### src/rtl/mem_arb_pkg.sv
// mem_arb_pkg: shared types and constants for the three-way RAM arbiter.
//   arb_state_t : arbiter FSM states
//   req_sel_t   : requester selector, value doubles as the ack bit index
//   CNT_W       : starvation counter width for the default STARVE_MAX
package mem_arb_pkg;

    typedef enum logic [1:0] {IDLE, ACCESS, WAIT, DONE} arb_state_t;

    typedef enum logic [1:0] {SEL_LD, SEL_D, SEL_I} req_sel_t;

    localparam int STARVE_MAX_DEF = 4;
    localparam int CNT_W          = $clog2(STARVE_MAX_DEF + 1);

endpackage

### src/rtl/mem_arb_pick.sv
// mem_arb_pick: combinational priority picker (ld > d > i, or ld > i > d when starved).
//   i_ld_req, i_d_req, i_i_req : requests
//   i_starve                   : instruction port has waited STARVE_MAX cycles
//   o_grant                    : one-hot grant, bit index = req_sel_t value
//   o_valid                    : at least one request is active
module mem_arb_pick
    import mem_arb_pkg::*;
(
    input  logic       i_ld_req,
    input  logic       i_d_req,
    input  logic       i_i_req,
    input  logic       i_starve,
    output logic [2:0] o_grant,
    output logic       o_valid
);

    always_comb begin
        o_grant[SEL_LD] = i_ld_req;
        o_grant[SEL_D]  = !i_ld_req && i_d_req && !(i_starve && i_i_req);
        o_grant[SEL_I]  = !i_ld_req && i_i_req && (i_starve || !i_d_req);
        o_valid         = i_ld_req || i_d_req || i_i_req;
    end

endmodule

### src/rtl/mem_arbiter.sv
// mem_arbiter: serialises loader, data and instruction accesses onto one synchronous RAM.
//   clk, rst_n                       : clock, synchronous active-low reset
//   ld_req/ld_we/ld_addr/ld_wdata    : loader request, acked on ld_ack
//   d_req/d_we/d_addr/d_wdata        : data port request, read data on d_rdata, acked on d_ack
//   i_req/i_addr                     : instruction read request, data on i_rdata, acked on i_ack
//   m_en/m_we/m_addr/m_wdata/m_rdata : RAM macro interface (read latency MEM_LAT)
//   busy                             : FSM not in IDLE
module mem_arbiter
    import mem_arb_pkg::*;
#(
    parameter int AW         = 7,
    parameter int DW         = 32,
    parameter int MEM_LAT    = 1,
    parameter int STARVE_MAX = STARVE_MAX_DEF
)(
    input  logic          clk,
    input  logic          rst_n,
    input  logic          ld_req,
    input  logic          ld_we,
    input  logic [AW-1:0] ld_addr,
    input  logic [DW-1:0] ld_wdata,
    output logic          ld_ack,
    input  logic          d_req,
    input  logic          d_we,
    input  logic [AW-1:0] d_addr,
    input  logic [DW-1:0] d_wdata,
    output logic [DW-1:0] d_rdata,
    output logic          d_ack,
    input  logic          i_req,
    input  logic [AW-1:0] i_addr,
    output logic [DW-1:0] i_rdata,
    output logic          i_ack,
    output logic          m_en,
    output logic          m_we,
    output logic [AW-1:0] m_addr,
    output logic [DW-1:0] m_wdata,
    input  logic [DW-1:0] m_rdata,
    output logic          busy
);

    localparam int SW = $clog2(STARVE_MAX + 1);

    arb_state_t    r_state;
    req_sel_t      r_sel;
    logic          r_we;
    logic [1:0]    r_lat;
    logic [SW-1:0] r_starve;
    logic [2:0]    r_ack;
    logic [DW-1:0] r_d_rdata;
    logic [DW-1:0] r_i_rdata;
    logic          r_m_en;
    logic          r_m_we;
    logic [AW-1:0] r_m_addr;
    logic [DW-1:0] r_m_wdata;

    logic [2:0]    w_grant;
    logic          w_valid;
    logic          w_starve;
    logic          w_i_win;
    logic          w_we;
    logic [AW-1:0] w_addr;
    logic [DW-1:0] w_wdata;
    req_sel_t      w_sel;

    assign w_starve = (r_starve == SW'(STARVE_MAX));

    mem_arb_pick u_pick (
        .i_ld_req (ld_req),
        .i_d_req  (d_req),
        .i_i_req  (i_req),
        .i_starve (w_starve),
        .o_grant  (w_grant),
        .o_valid  (w_valid)
    );

    always_comb begin
        w_sel   = w_grant[SEL_LD] ? SEL_LD : w_grant[SEL_D] ? SEL_D : SEL_I;
        w_we    = w_grant[SEL_LD] ? ld_we : w_grant[SEL_D] ? d_we : 1'b0;
        w_addr  = w_grant[SEL_LD] ? ld_addr : w_grant[SEL_D] ? d_addr : i_addr;
        w_wdata = w_grant[SEL_LD] ? ld_wdata : w_grant[SEL_D] ? d_wdata : '0;
        w_i_win = (r_state == IDLE) && w_grant[SEL_I];
    end

    always_ff @(posedge clk) begin
        if (!rst_n) begin
            r_state   <= IDLE;
            r_sel     <= SEL_LD;
            r_we      <= 1'b0;
            r_lat     <= '0;
            r_starve  <= '0;
            r_ack     <= '0;
            r_d_rdata <= '0;
            r_i_rdata <= '0;
            r_m_en    <= 1'b0;
            r_m_we    <= 1'b0;
            r_m_addr  <= '0;
            r_m_wdata <= '0;
        end else begin
            // strobes and acks are single-cycle; address/data hold their last value
            r_ack    <= '0;
            r_m_en   <= 1'b0;
            r_m_we   <= 1'b0;
            r_starve <= (!i_req || w_i_win) ? '0 : w_starve ? r_starve : r_starve + SW'(1);
            case (r_state)
                IDLE: begin
                    if (w_valid) begin
                        r_state   <= ACCESS;
                        r_sel     <= w_sel;
                        r_we      <= w_we;
                        r_m_en    <= 1'b1;
                        r_m_we    <= w_we;
                        r_m_addr  <= w_addr;
                        r_m_wdata <= w_wdata;
                    end
                end
                ACCESS: begin
                    if (r_we || MEM_LAT == 1) begin
                        r_state <= DONE;
                        r_ack   <= 3'b001 << r_sel;
                    end else begin
                        r_state <= WAIT;
                        r_lat   <= '0;
                    end
                end
                WAIT: begin
                    // MEM_LAT-1 cycles spent here: counts 0 .. MEM_LAT-2
                    if (r_lat == 2'(MEM_LAT - 2)) begin
                        r_state <= DONE;
                        r_ack   <= 3'b001 << r_sel;
                    end else begin
                        r_lat <= r_lat + 2'd1;
                    end
                end
                DONE: begin
                    r_state <= IDLE;
                    if (!r_we && r_sel == SEL_D) r_d_rdata <= m_rdata;
                    if (!r_we && r_sel == SEL_I) r_i_rdata <= m_rdata;
                end
                default: r_state <= IDLE;
            endcase
        end
    end

    assign ld_ack  = r_ack[SEL_LD];
    assign d_ack   = r_ack[SEL_D];
    assign i_ack   = r_ack[SEL_I];
    assign d_rdata = r_d_rdata;
    assign i_rdata = r_i_rdata;
    assign m_en    = r_m_en;
    assign m_we    = r_m_we;
    assign m_addr  = r_m_addr;
    assign m_wdata = r_m_wdata;
    assign busy    = (r_state != IDLE);

endmodule

### config.mk
export PLATFORM = ihp-sg13g2
export DESIGN_NAME = mem_arbiter
export DESIGN_NICKNAME = d
export VERILOG_FILES = /design/src/rtl/mem_arb_pkg.sv /design/src/rtl/mem_arb_pick.sv /design/src/rtl/mem_arbiter.sv
export SDC_FILE = /design/constraint.sdc
export NUM_CORES = 1
export LEC_CHECK = 0
export BUFFER_PORTS_ARGS = -buffer_cell sg13g2_buf_4
export CAP_MARGIN = 20
export CORE_ASPECT_RATIO = 0.7
export CORE_MARGIN = 17
export CORE_UTILIZATION = 55
export DETAILED_ROUTE_END_ITERATION = 10
export PLACE_DENSITY_LB_ADDON = 0.08
export SYNTH_ARGS = -nofsm -noshare
export SYNTH_HDL_FRONTEND = slang
export SYNTH_SLANG_ARGS = --single-unit
### constraint.sdc
create_clock -name clk -period 2.4 [get_ports clk]
set_input_delay 0.12 -clock clk [delete_from_list [all_inputs] [get_ports clk]]
set_output_delay 0.12 -clock clk [all_outputs]
set_load 0.01 [all_outputs]
Yosys cells after proc, flatten, opt, wreduce, memory -nomap -nowiden. Index checks and enable logic that the tools add are counted.

Register bits after elaboration: 118. Input bits: 124. Output and inout bits: 109. Word-level logic and storage cells: 67.

Add/sub/neg operators: 2. Equal/unequal tests: 9. Shift operators: 1. Muxes and demuxes: 14. Bitwise gates (word level): 2. Reduce and logical (&&, ||, !) cells: 27.

Operator list (number): 32-bit 2-to-1 mux (2); 7-bit 2-to-1 mux (2); 2-bit AND reduction (6); 2-bit == test, second input constant (4); 1-bit logical AND (8); 2-bit 2-to-1 mux (4); 2-bit one-hot mux with 4 select lines (1); 3-bit one-hot mux with 2 select lines (1); 1-bit zero test (5); 2-bit by 1-bit == test with 1-bit output, second input constant (2); 1-bit logical OR (4); 3-bit by 1-bit adder with 3-bit output, second input constant (1); 3-bit == test, second input constant (1); 1-bit 2-to-1 mux (3); 3-bit 2-to-1 mux (1); 3-bit AND reduction (1); 1-bit by 2-bit << shifter with 3-bit output, first input constant (1); 2-bit by 1-bit adder with 2-bit output, second input constant (1); 2-bit zero test (1); 2-bit by 1-bit inequality test with 1-bit output, second input constant (1); 2-bit inequality test, second input constant (1); 1-bit inverter (2); 2-bit nonzero test (1); 2-bit OR reduction (1).

Longest topological paths before layout. Gate-level depths: netlist of run 1.

Word-level depth: 6. Gate-level depth with buffers: 7.

Cells and area by module. Synthesis of run 1 repeated with hierarchy kept, for this count alone.

Cells, all modules: 609. Area total of the unflattened synthesis: 11307.3 um^2.

Modules (own cells, without submodules): mem_arbiter (times used 1, cells an instance 602, area an instance 11245.7 um^2, seq. area each 5780.7 um^2); mem_arb_pick (times used 1, cells an instance 7, area an instance 61.7 um^2, seq. area each 0.0 um^2).

Worst setup path before layout of run 1. OpenSTA, ideal clock, no wires.

Path kind: flip-flop to flip-flop. From: register r_state[1]. To: register r_sel[1]. Library setup time: 0.127 ns. Data arrival time: 0.792 ns. Data required time: 2.273 ns. Setup slack: 1.480 ns. Stages on the path, launching flop included: 7. Buffers on the path: 2. Cell sequence: dfrbpq_1 or2_1 buf_4 or2_1 buf_8 or3_1 a21oi_2.

Longest elaborated chain between the ends: 2.

Ends and longest elaborated chain: from (decl) (RTL line mem_arbiter.sv:43) `arb_state_t r_state;`; from (signal assigned) (RTL line mem_arbiter.sv:86) `r_state <= IDLE;`; from (signal assigned) (RTL line mem_arbiter.sv:107) `r_state <= ACCESS;`; from (signal assigned) (RTL line mem_arbiter.sv:118) `r_state <= DONE;`; 2-bit zero test (RTL line mem_arbiter.sv:104) `case (r_state)`; 2-bit AND reduction (no source line); to (signal assigned) (RTL line mem_arbiter.sv:108) `r_sel <= w_sel;`; to (decl) (RTL line mem_arbiter.sv:44) `req_sel_t r_sel;`.

No other way between the ends. A chain may end at the register's enable or synchronous reset.

Worst setup path in the final report of run 1.
From: register r_starve[0]. To: register r_m_wdata[23] (netlist: m_wdata[23]).

Longest elaborated chain between the ends: 6.

Ends and longest elaborated chain: from (decl) (RTL line mem_arbiter.sv:47) `logic [SW-1:0] r_starve;`; from (signal assigned) (RTL line mem_arbiter.sv:103) `r_starve <= (!i_req || w_i_win) ? '0 : w_starve ? r_starve : r_starve + SW'(1);`; 3-bit == test (RTL line mem_arbiter.sv:65) `assign w_starve = (r_starve == SW'(STARVE_MAX));`; 1-bit logical AND (RTL line mem_arb_pick.sv:19) `o_grant[SEL_D] = !i_ld_req && i_d_req && !(i_starve && i_i_req);`; 1-bit zero test (RTL line mem_arb_pick.sv:19); 1-bit logical AND (RTL line mem_arb_pick.sv:19); 32-bit 2-to-1 mux (2 in series) (RTL line mem_arbiter.sv:80) `w_wdata = w_grant[SEL_LD] ? ld_wdata : w_grant[SEL_D] ? d_wdata : '0;`; to (signal assigned) (RTL line mem_arbiter.sv:113) `r_m_wdata <= w_wdata;`; to (decl) (RTL line mem_arbiter.sv:54) `logic [DW-1:0] r_m_wdata;`.

No other way between the ends.

==> impl_metrics.ini, run 1 <==
[die]
rows = 31
dieHeight_um = 154
tapCellCount = 0
ioPinCount = 233
fp.coreArea_um2 = 20100
dieArea_um2 = 31800
initial_utilization_pct = 56.6
die_w_um = 206

[power]
ir_drop_uv = 8840
total_power_mw = 6.35
p_per_area_nw_per_um2 = 346
p_leak_nw = 337

[clock_network]
h-tree-depth = 5
cts_resized = 0
numCtsBuffers = 49
clockRootBuffer = buf_8
cts_tree = built
clk_latency_ns = 0.37
cts.sinks = 118
clockBufferDepth = 3
clk_pin_slew_ns = 0.03

[yosys]
yosys_warnings = 1
ys_seq_area_share_pct = 50.8
netlist_instances = 606
ys.flop_type = dfrbpq_1
netlist_area_um2 = 11400
synth.avg_cell_area_um2 = 18.8
synth_seq_cells = 118
synth_cell_type_count = 31

[placement]
dp_cells = 972
gp_congestion = 0.579
place.detailed.hpwl_mm = 22.4
port_buffers = 232
place_area_um2 = 15200

[run_status]
status = complete, but fails checks
violations = fanout limit

[timing]
rsz0062_at_grt = no
setup_tns_ns = 0
max_freq_ghz = 0.511
post-route-period-util_pct = 81.6
finalMaxSlewViolations = 0
hold_viol = 0
fanout_violations = 1
relSlewSlack_pct = 86.7
worst_slew_pin_slew_ns = 0.334
setup_violations = 0
skew_ns = 0.0103
min_period_ns = 1.96

[detailed_routing]
drcViolationCount = 0
dr.pass1.iters = 4
vias = 6724
drt_wl_total_mm = 36.0
wire_per_inst_um = 32.0
drtIter0Drc = 579
antenna_left = 0
viasPerCell = 5.97

[setup_path]
crit_top_cell = buf_1
cp-end-kind = flip-flop
critPathLaunch = r_starve[0]
cp_max_fo = 8
rr_startpoint = r_starve[0]
cp.arrival_ns = 2.20
cp.buffers_inverters = 4
worstPathCellList = nor2b_1 -> a21oi_2 -> buf_1 -> buf_1 -> buf_1 -> nand3b_1 -> a21oi_1 -> dlygate4sd3_1
critPathTopFamily = buffers and inverters
slowest_stage = dlygate4sd3_1
startpoint_type = flip-flop
critPathMaxStageDelay_ns = 0.39
worstPathRequired_ns = 2.65
path_class = flip-flop to flip-flop

[job]
cap_violations = 0

[finish]
final_nets = 1243
finalNonFillerCells = 1127
postLayoutCoreUtil_pct = 91.4
fin_area_um2 = 18300
syn2layout_area_growth_pct = 61.3
num_antenna_cells = 0
drive_gt1_share_pct = 39.6

[global_route]
antenna_found_initial = 0
grt_remaining_overflow = 0
grt_pass1_wl_mm = 53.7
grt_pass1_vias = 6858
grt_max_degree = 17
groute.usage.overall_pct = 15.0

[hold_path]
hold_start = i_req
min_path_type = input port to flip-flop
tightest hold or removal path, delay by kind of cell:
family / cells / cell delay [ns]
simple gates: 2 / 0.12
compound gates: 1 / 0.07
buf+inv: 1 / 0.06
cells in the final DEF, fill, tap and decap left out, drive strengths merged, types with 2 or more instances in the layout:
| cell type | Yosys | layout |
|---|---|---|
| nor2 | 29 | 29 |
| a21oi | 135 | 135 |
| inv | 4 | 14 |
| nor2b | 5 | 5 |
| dfrbpq | 118 | 118 |
| o21ai | 107 | 107 |
| dlygate4sd3 | 0 | 96 |
| mux2 | 7 | 7 |
| buf | 61 | 359 |
| nand2 | 69 | 69 |
| nor3 | 2 | 2 |
| nand3b | 34 | 34 |
| and2 | 3 | 3 |
| nand3 | 14 | 14 |
| or2 | 2 | 2 |
| nand2b | 10 | 10 |
| tiehi | 1 | 118 |
final timing paths:
kind | endpoint | slack [ns] | depth (start not counted)
max | m_wdata[23] | 0.44 | 8
max reg2reg | m_wdata[23] | 0.44 | 8
min reg2reg | r_ack[0] | 0.29 | 1
min | r_starve[0] | 0.03 | 4
metrics by stage:
stage	setup slack [ns]	hold slack, ns
after floorplan	1.48	0.219
after global placement	0.936	0.280
after detailed placement	0.828	0.278
after CTS	0.581	0.00336
after global routing	0.348	0.0231
final	0.442	0.0348
synth_stat cells, types with 10 or more instances:
library cell | count | share of area (%)
nor2_1 | 25 | 1.6
buf_8 | 10 | 2.1
buf_1 | 16 | 1.0
buf_4 | 16 | 2.0
nand3b_1 | 34 | 3.8
buf_2 | 14 | 1.1
nand2b_1 | 10 | 0.80
nand3_1 | 14 | 1.1
nand2_2 | 61 | 5.8
a21oi_2 | 94 | 12
a21oi_1 | 41 | 3.3
dfrbpq_1 | 118 | 51
o21ai_1 | 107 | 8.5
routing by layer:
layer	track usage (%)	wire length, um	up-vias
Metal1	-	-	3114
Metal2	41.2	19400	3224
Metal3	20.3	13900	382
Metal4	1.28	2630	4
Metal5	0	39	-
timing repair:
| action | 4_1_cts | 5_1_grt |
|---|---|---|
| setup buffers | 0 | 0 |
| setup endpoints to repair | 0 | 0 |
| hold endpoints to repair | 97 | 0 |
| hold buffers | 96 | 0 |
area by class of cell:
| cell class | count | area, um2 |
|---|---|---|
| inverters | 4 | 23.6 |
| tie cells | 118 | 856 |
| repair buffers | 406 | 5500 |
| flip-flops and latches | 118 | 5780 |
| fillers | 482 | 1740 |
| multi-input cells | 422 | 4620 |
| clock inverters | 10 | 54.4 |
| clock buffers | 49 | 1500 |
flip-flops by register name (all words and copies together) (netlist names):
| register | flops |
|---|---|
| r_we | 1 |
| r_starve | 3 |
| i_rdata | 32 |
| r_lat | 2 |
| r_state | 2 |
| r_sel | 2 |
| r_ack | 3 |
| m_wdata | 32 |
| m_we | 1 |
| d_rdata | 32 |
| m_en | 1 |
| m_addr | 7 |
cells by family after synthesis:
group | after synthesis | synth area share (%)
AOI/OAI and AO/OA | 243 | 23.9
other | 1 | 0.0638
muxes | 7 | 1.12
xor gates and xnor gates | 2 | 0.255
and+or+nand+nor | 170 | 15.4
buffers and inverters | 65 | 8.46
DFF | 118 | 50.8
where the power goes:
part           switching, mW  internal [mW]  total, mW
logic                  0.340          0.383      0.723
registers             0.0439           2.78       2.83
clock network          0.810           1.98       2.79
total                   1.19           5.15       6.35
(Power assumes the default switching activity.)
==> run 2: changes to the inputs <==
- CORE_UTILIZATION: 55 -> 52
- clock period: 2.4 -> 1.9 ns (I/O delays scaled with it)
==> run 2 against run 1 <==
  * The run still ends with fanout limit unresolved
  * Wire length shrank 7.7%
  * Maximum frequency grew 11%
  * Non-clock buffer count grew 13
  * Combinational power grew 25%
  * Final cell count grew 1.2%
  * Hold slack lost 0.012 ns
  * Critical path type unchanged
  * Largest cell class unchanged
==> impl_metrics.ini, run 2 (synthesis results as in run 1) <==
[setup_path]
worstPathCellList = or2_1 -> nor2_2 -> buf_1 -> buf_1 -> o21ai_1 -> a21oi_1 -> dlygate4sd3_1
startpoint_type = flip-flop
critPathMaxStageDelay_ns = 0.38
path_class = flip-flop to flip-flop
worstPathRequired_ns = 2.15
slowest_stage = dlygate4sd3_1
cp-end-kind = flip-flop
cp.arrival_ns = 2.01
critPathTopFamily = buffers and inverters
cp_max_fo = 8
crit_top_cell = buf_1
cp.buffers_inverters = 3
r2r_slack_ns = 0.13

[global_route]
grt_pass1_vias = 6723
antenna_found_initial = 0
grt_max_degree = 17
grt_remaining_overflow = 0
grt_pass1_wl_mm = 50.7
groute.usage.overall_pct = 13.5

[power]
clockPowerShare_pct = 44.1
p_comb_share_pct = 11.3
pwr-share-seq_pct = 44.6
ir_drop_uv = 10800
p_int_mw = 6.52
total_power_mw = 7.99
p_per_area_nw_per_um2 = 432
power_switching_mw = 1.48
swShare_pct = 18.5
p_leak_nw = 392

[detailed_routing]
drt_wl_total_mm = 33.3
drtIter0Drc = 328
wire_per_inst_um = 29.2
drcViolationCount = 0
antenna_left = 0
viasPerCell = 5.54
dr.pass1.iters = 4
vias = 6321

[clock_network]
h-tree-depth = 5
numCtsBuffers = 49
clockBufferDepth = 3
clk_pin_slew_ns = 0.02
cts.sinks = 118
cts_tree = built
clk_latency_ns = 0.36
clockRootBuffer = buf_8
cts_resized = 0

[die]
rows = 32
fp.coreArea_um2 = 21300
dieArea_um2 = 33200
tapCellCount = 0
dieHeight_um = 158
ioPinCount = 233
die_w_um = 211
initial_utilization_pct = 53.4

[timing]
min_period_ns = 1.77
max_freq_ghz = 0.566
rsz0062_at_grt = no
post-route-period-util_pct = 93.0
finalMaxSlewViolations = 0
hold_viol = 0
fanout_violations = 1
skew_ns = 0.00783
setup_tns_ns = 0
setup_violations = 0
relSlewSlack_pct = 88.8
worst_slew_pin_slew_ns = 0.281

[finish]
final_common_cell = buf_4
num-fill-cells = 642
multi_input_area_um2 = 4620
num_antenna_cells = 0
regArea_um2 = 5780
postLayoutCoreUtil_pct = 86.9
final_cell_mix = 234 x buf_4, 118 x dfrbpq_1, 118 x tiehi
fin_area_um2 = 18500
syn2layout_area_growth_pct = 62.9
finalNonFillerCells = 1140
drive_gt1_share_pct = 39.5
final_nets = 1256

[placement]
gp_congestion = 0.575
port_buffers = 232
dp_cells = 978
place_area_um2 = 15300
place.detailed.hpwl_mm = 22.5

[hold_path]
min_path_type = input port to flip-flop

[run_status]
violations = fanout limit
status = complete, but fails checks

[job]
cap_violations = 0
-- run 2: cell count changes in the layout (fill, tap and decap cells not counted) --
cell and delta:
buf_1 +2, buf_2 +2, buf_4 +2, dlygate4sd3_1 +7
-- run 2: per-stage QoR --
stage / setup slack [ns] / hold WS (ns)
detailed placement: 0.436 / 0.267
global route: 0.0471 / 0.0321
finish: 0.133 / 0.0233
global placement: 0.526 / 0.266
floorplan: 0.980 / 0.194
CTS: 0.234 / 0.00147
-- run 2: cell type report --
class	count	area share, %
sequential	118	31.2
timing repair buffer	419	30.7
multi-input combinational	422	24.9
clock buffer	49	8.12
tie	118	4.62
clock inverter	10	0.294
inverter	4	0.127
-- run 2: worst paths after layout --
check / startpoint / to / cells after the start
setup reg to reg: r_state[1] / m_wdata[23] / 7
hold reg to reg: m_addr[6] / m_addr[6] / 2
hold / removal: ld_we / m_we / 3
setup / recovery: r_state[1] / m_wdata[23] / 7
-- run 2: timing repair --
item,in CTS,in global routing
hold buffers,103,0
hold endpoints to repair,106,0
setup buffers,0,0
-- run 2: metal layers --
metal	GRT usage [%]	part of all wire (%)	wire length, um	vias to the layer above
Metal1	-	-	-	3144
Metal2	35.6	55	18100	2993
Metal3	19.7	42	13800	182
Metal4	0.835	3.9	1280	2
Metal5	0	0.042	14	-
-- run 2: power by group through the flow --
stage               sequential (mW)  combinational (mW)  clock [mW]
floorplan                      3.60               0.372           0
global placement               3.58               0.674           0
detailed placement             3.59               0.684           0
CTS                            3.57               0.869        3.52
global route                   3.58               0.966        3.67
finish                         3.57               0.901        3.53
-- run 2: worst min-delay path: cells and delay by family --
family,cells,cell delay (ns)
AOI/OAI and AO/OA,1,0.14
buffers and inverters,1,0.06
and+or+nand+nor,1,0.05
==> run 3: changes to the inputs <==
--- a/config.mk
+++ b/config.mk
@@ -16,2 +16,3 @@
 export SYNTH_HDL_FRONTEND = slang
 export SYNTH_SLANG_ARGS = --single-unit
+export TNS_END_PERCENT = 1
==> constraint.sdc (replaced) <==
create_clock -name clk -period 1.9 [get_ports clk]
set_input_delay 0.38 -clock clk [delete_from_list [all_inputs] [get_ports clk]]
set_output_delay 0.38 -clock clk [all_outputs]
set_load 0.01 [all_outputs]
==> run 3 against run 2 <==
  * The flow still finishes with violations (fanout limit)
  * Hold slack better by 0.17 ns
  * Critical path type unchanged
  * Final area down 8.8%
  * Critical endpoint is now d_rdata[12]
  * First-iteration DRC count up 4.6%
  * Clock-buffer cell count unchanged
  * Register-to-register slack better by 0.30 ns
  * Total power down 2.9%
  * Sequential cell count unchanged
  * Setup slack better by 0.30 ns
==> impl_metrics.ini, run 3 (synthesis results as in run 1) <==
[die]
ioPinCount = 233
rows = 32
tapCellCount = 0
initial_utilization_pct = 53.4
fp.coreArea_um2 = 21300
dieHeight_um = 158
die_w_um = 211
dieArea_um2 = 33200

[power]
p_per_area_nw_per_um2 = 460
p_leak_nw = 441
ir_drop_uv = 10600

[setup_path]
startpoint_type = flip-flop
path_class = flip-flop to flip-flop
worstPathRequired_ns = 2.13
cp_max_fo = 8
cp.arrival_ns = 1.70
cp-end-kind = flip-flop

[timing]
max_freq_ghz = 0.681
setup_violations = 0
relSlewSlack_pct = 86.5
worst_slew_pin_slew_ns = 0.339
skew_ns = 0.00569
hold_slack_ns = 0.189
rsz0062_at_grt = no
finalMaxSlewViolations = 0
fanout_violations = 1
setup_tns_ns = 0
hold_viol = 0
min_period_ns = 1.47
post-route-period-util_pct = 77.3

[clock_network]
clk_pin_slew_ns = 0.02
h-tree-depth = 5
clk_latency_ns = 0.36
postCtsSetupRepairBufs = 0
cts_resized = 0
clockRootBuffer = buf_8
cts_tree = built
cts-hold-fix-buffers = 0
numCtsBuffers = 49
cts.sinks = 118
clockBufferDepth = 3

[detailed_routing]
antenna_left = 0
vias = 5547
dr.pass1.iters = 4
wire_per_inst_um = 27.1
drtIter0Drc = 343
drcViolationCount = 0
viasPerCell = 5.33
drt_wl_total_mm = 28.1

[finish]
multi_input_area_um2 = 4620
regArea_um2 = 5780
final_nets = 1156
num_antenna_cells = 0
final_cell_mix = 233 x buf_4, 118 x dfrbpq_1, 118 x tiehi
final_common_cell = buf_4
num-fill-cells = 851
syn2layout_area_growth_pct = 48.5
drive_gt1_share_pct = 43.5

[run_status]
status = complete, but fails checks
violations = fanout limit

[global_route]
grt_max_degree = 17
grt_pass1_wl_mm = 42.9
groute.usage.overall_pct = 11.3
antenna_found_initial = 0
grt_remaining_overflow = 0
grt_pass1_vias = 6101

[hold_path]
min_path_type = input port to flip-flop

[placement]
place.detailed.hpwl_mm = 22.2
gp_congestion = 0.596
port_buffers = 232

[job]
cap_violations = 0
## run 3: changes by cell type in the layout (fill, tap and decap cells not counted)
cell / before / now
dlygate4sd3_1: 103 / 0
buf_8: 33 / 35
buf_1: 78 / 79
buf_2: 4 / 5
buf_4: 234 / 233
## run 3: critical path, cell delays in order (launching register included)
cell and delay, ns:
dfrbpq_1 0.21, nand3b_1 0.32, buf_1 0.22, buf_1 0.17
buf_1 0.17, o21ai_1 0.16, a21oi_2 0.08
## run 3: cell type report
cell class / count / share of cell area, %
multi-input cells: 422 / 27.4
tie cells: 118 / 5.07
clock inverters: 10 / 0.322
inverters: 4 / 0.140
repair buffers: 319 / 24.0
flip-flops and latches: 118 / 34.2
clock buffers: 49 / 8.91
## run 3: report_power, final
| group | total (mW) | internal, mW | switching, mW |
|---|---|---|---|
| sequential | 3.57 | 3.52 | 0.0508 |
| combinational | 0.695 | 0.337 | 0.358 |
| clock | 3.50 | 2.50 | 0.993 |
| total | 7.76 | 6.36 | 1.40 |
## run 3: worst paths after layout
kind,start,endpoint,slack [ns],cells past startpoint
worst max-delay path,r_state[1],d_rdata[12],0.43,6
worst min-delay path,m_rdata[21],d_rdata[21],0.19,3
worst max register to register,r_state[1],d_rdata[12],0.43,6
worst min register to register,m_addr[3],m_addr[3],0.29,2
## run 3: per-stage QoR
| stage | utilization, % | worst slack (ns) | cells | power (mW) | instance area (um2) |
|---|---|---|---|---|---|
| after floorplan | - | 0.834 | 723 | 3.97 | 12200 |
| after global placement | 71.9 | 0.484 | 981 | 4.26 | 15300 |
| after detailed placement | 71.9 | 0.427 | 981 | 4.27 | 15300 |
| after CTS | 79.2 | 0.434 | 1040 | 7.77 | 16900 |
| after global routing | 79.2 | 0.312 | 1040 | 7.97 | 16900 |
| final | 79.2 | 0.432 | 1040 | 7.76 | 16900 |
## run 3: layer usage
metal | vias up | global-route usage [%] | routed length [um]
Metal4 | 0 | 0 | 353
Metal5 | - | 0 | 0
Metal1 | 2949 | - | -
Metal2 | 2521 | 28.1 | 15100
Metal3 | 77 | 18.4 | 12700
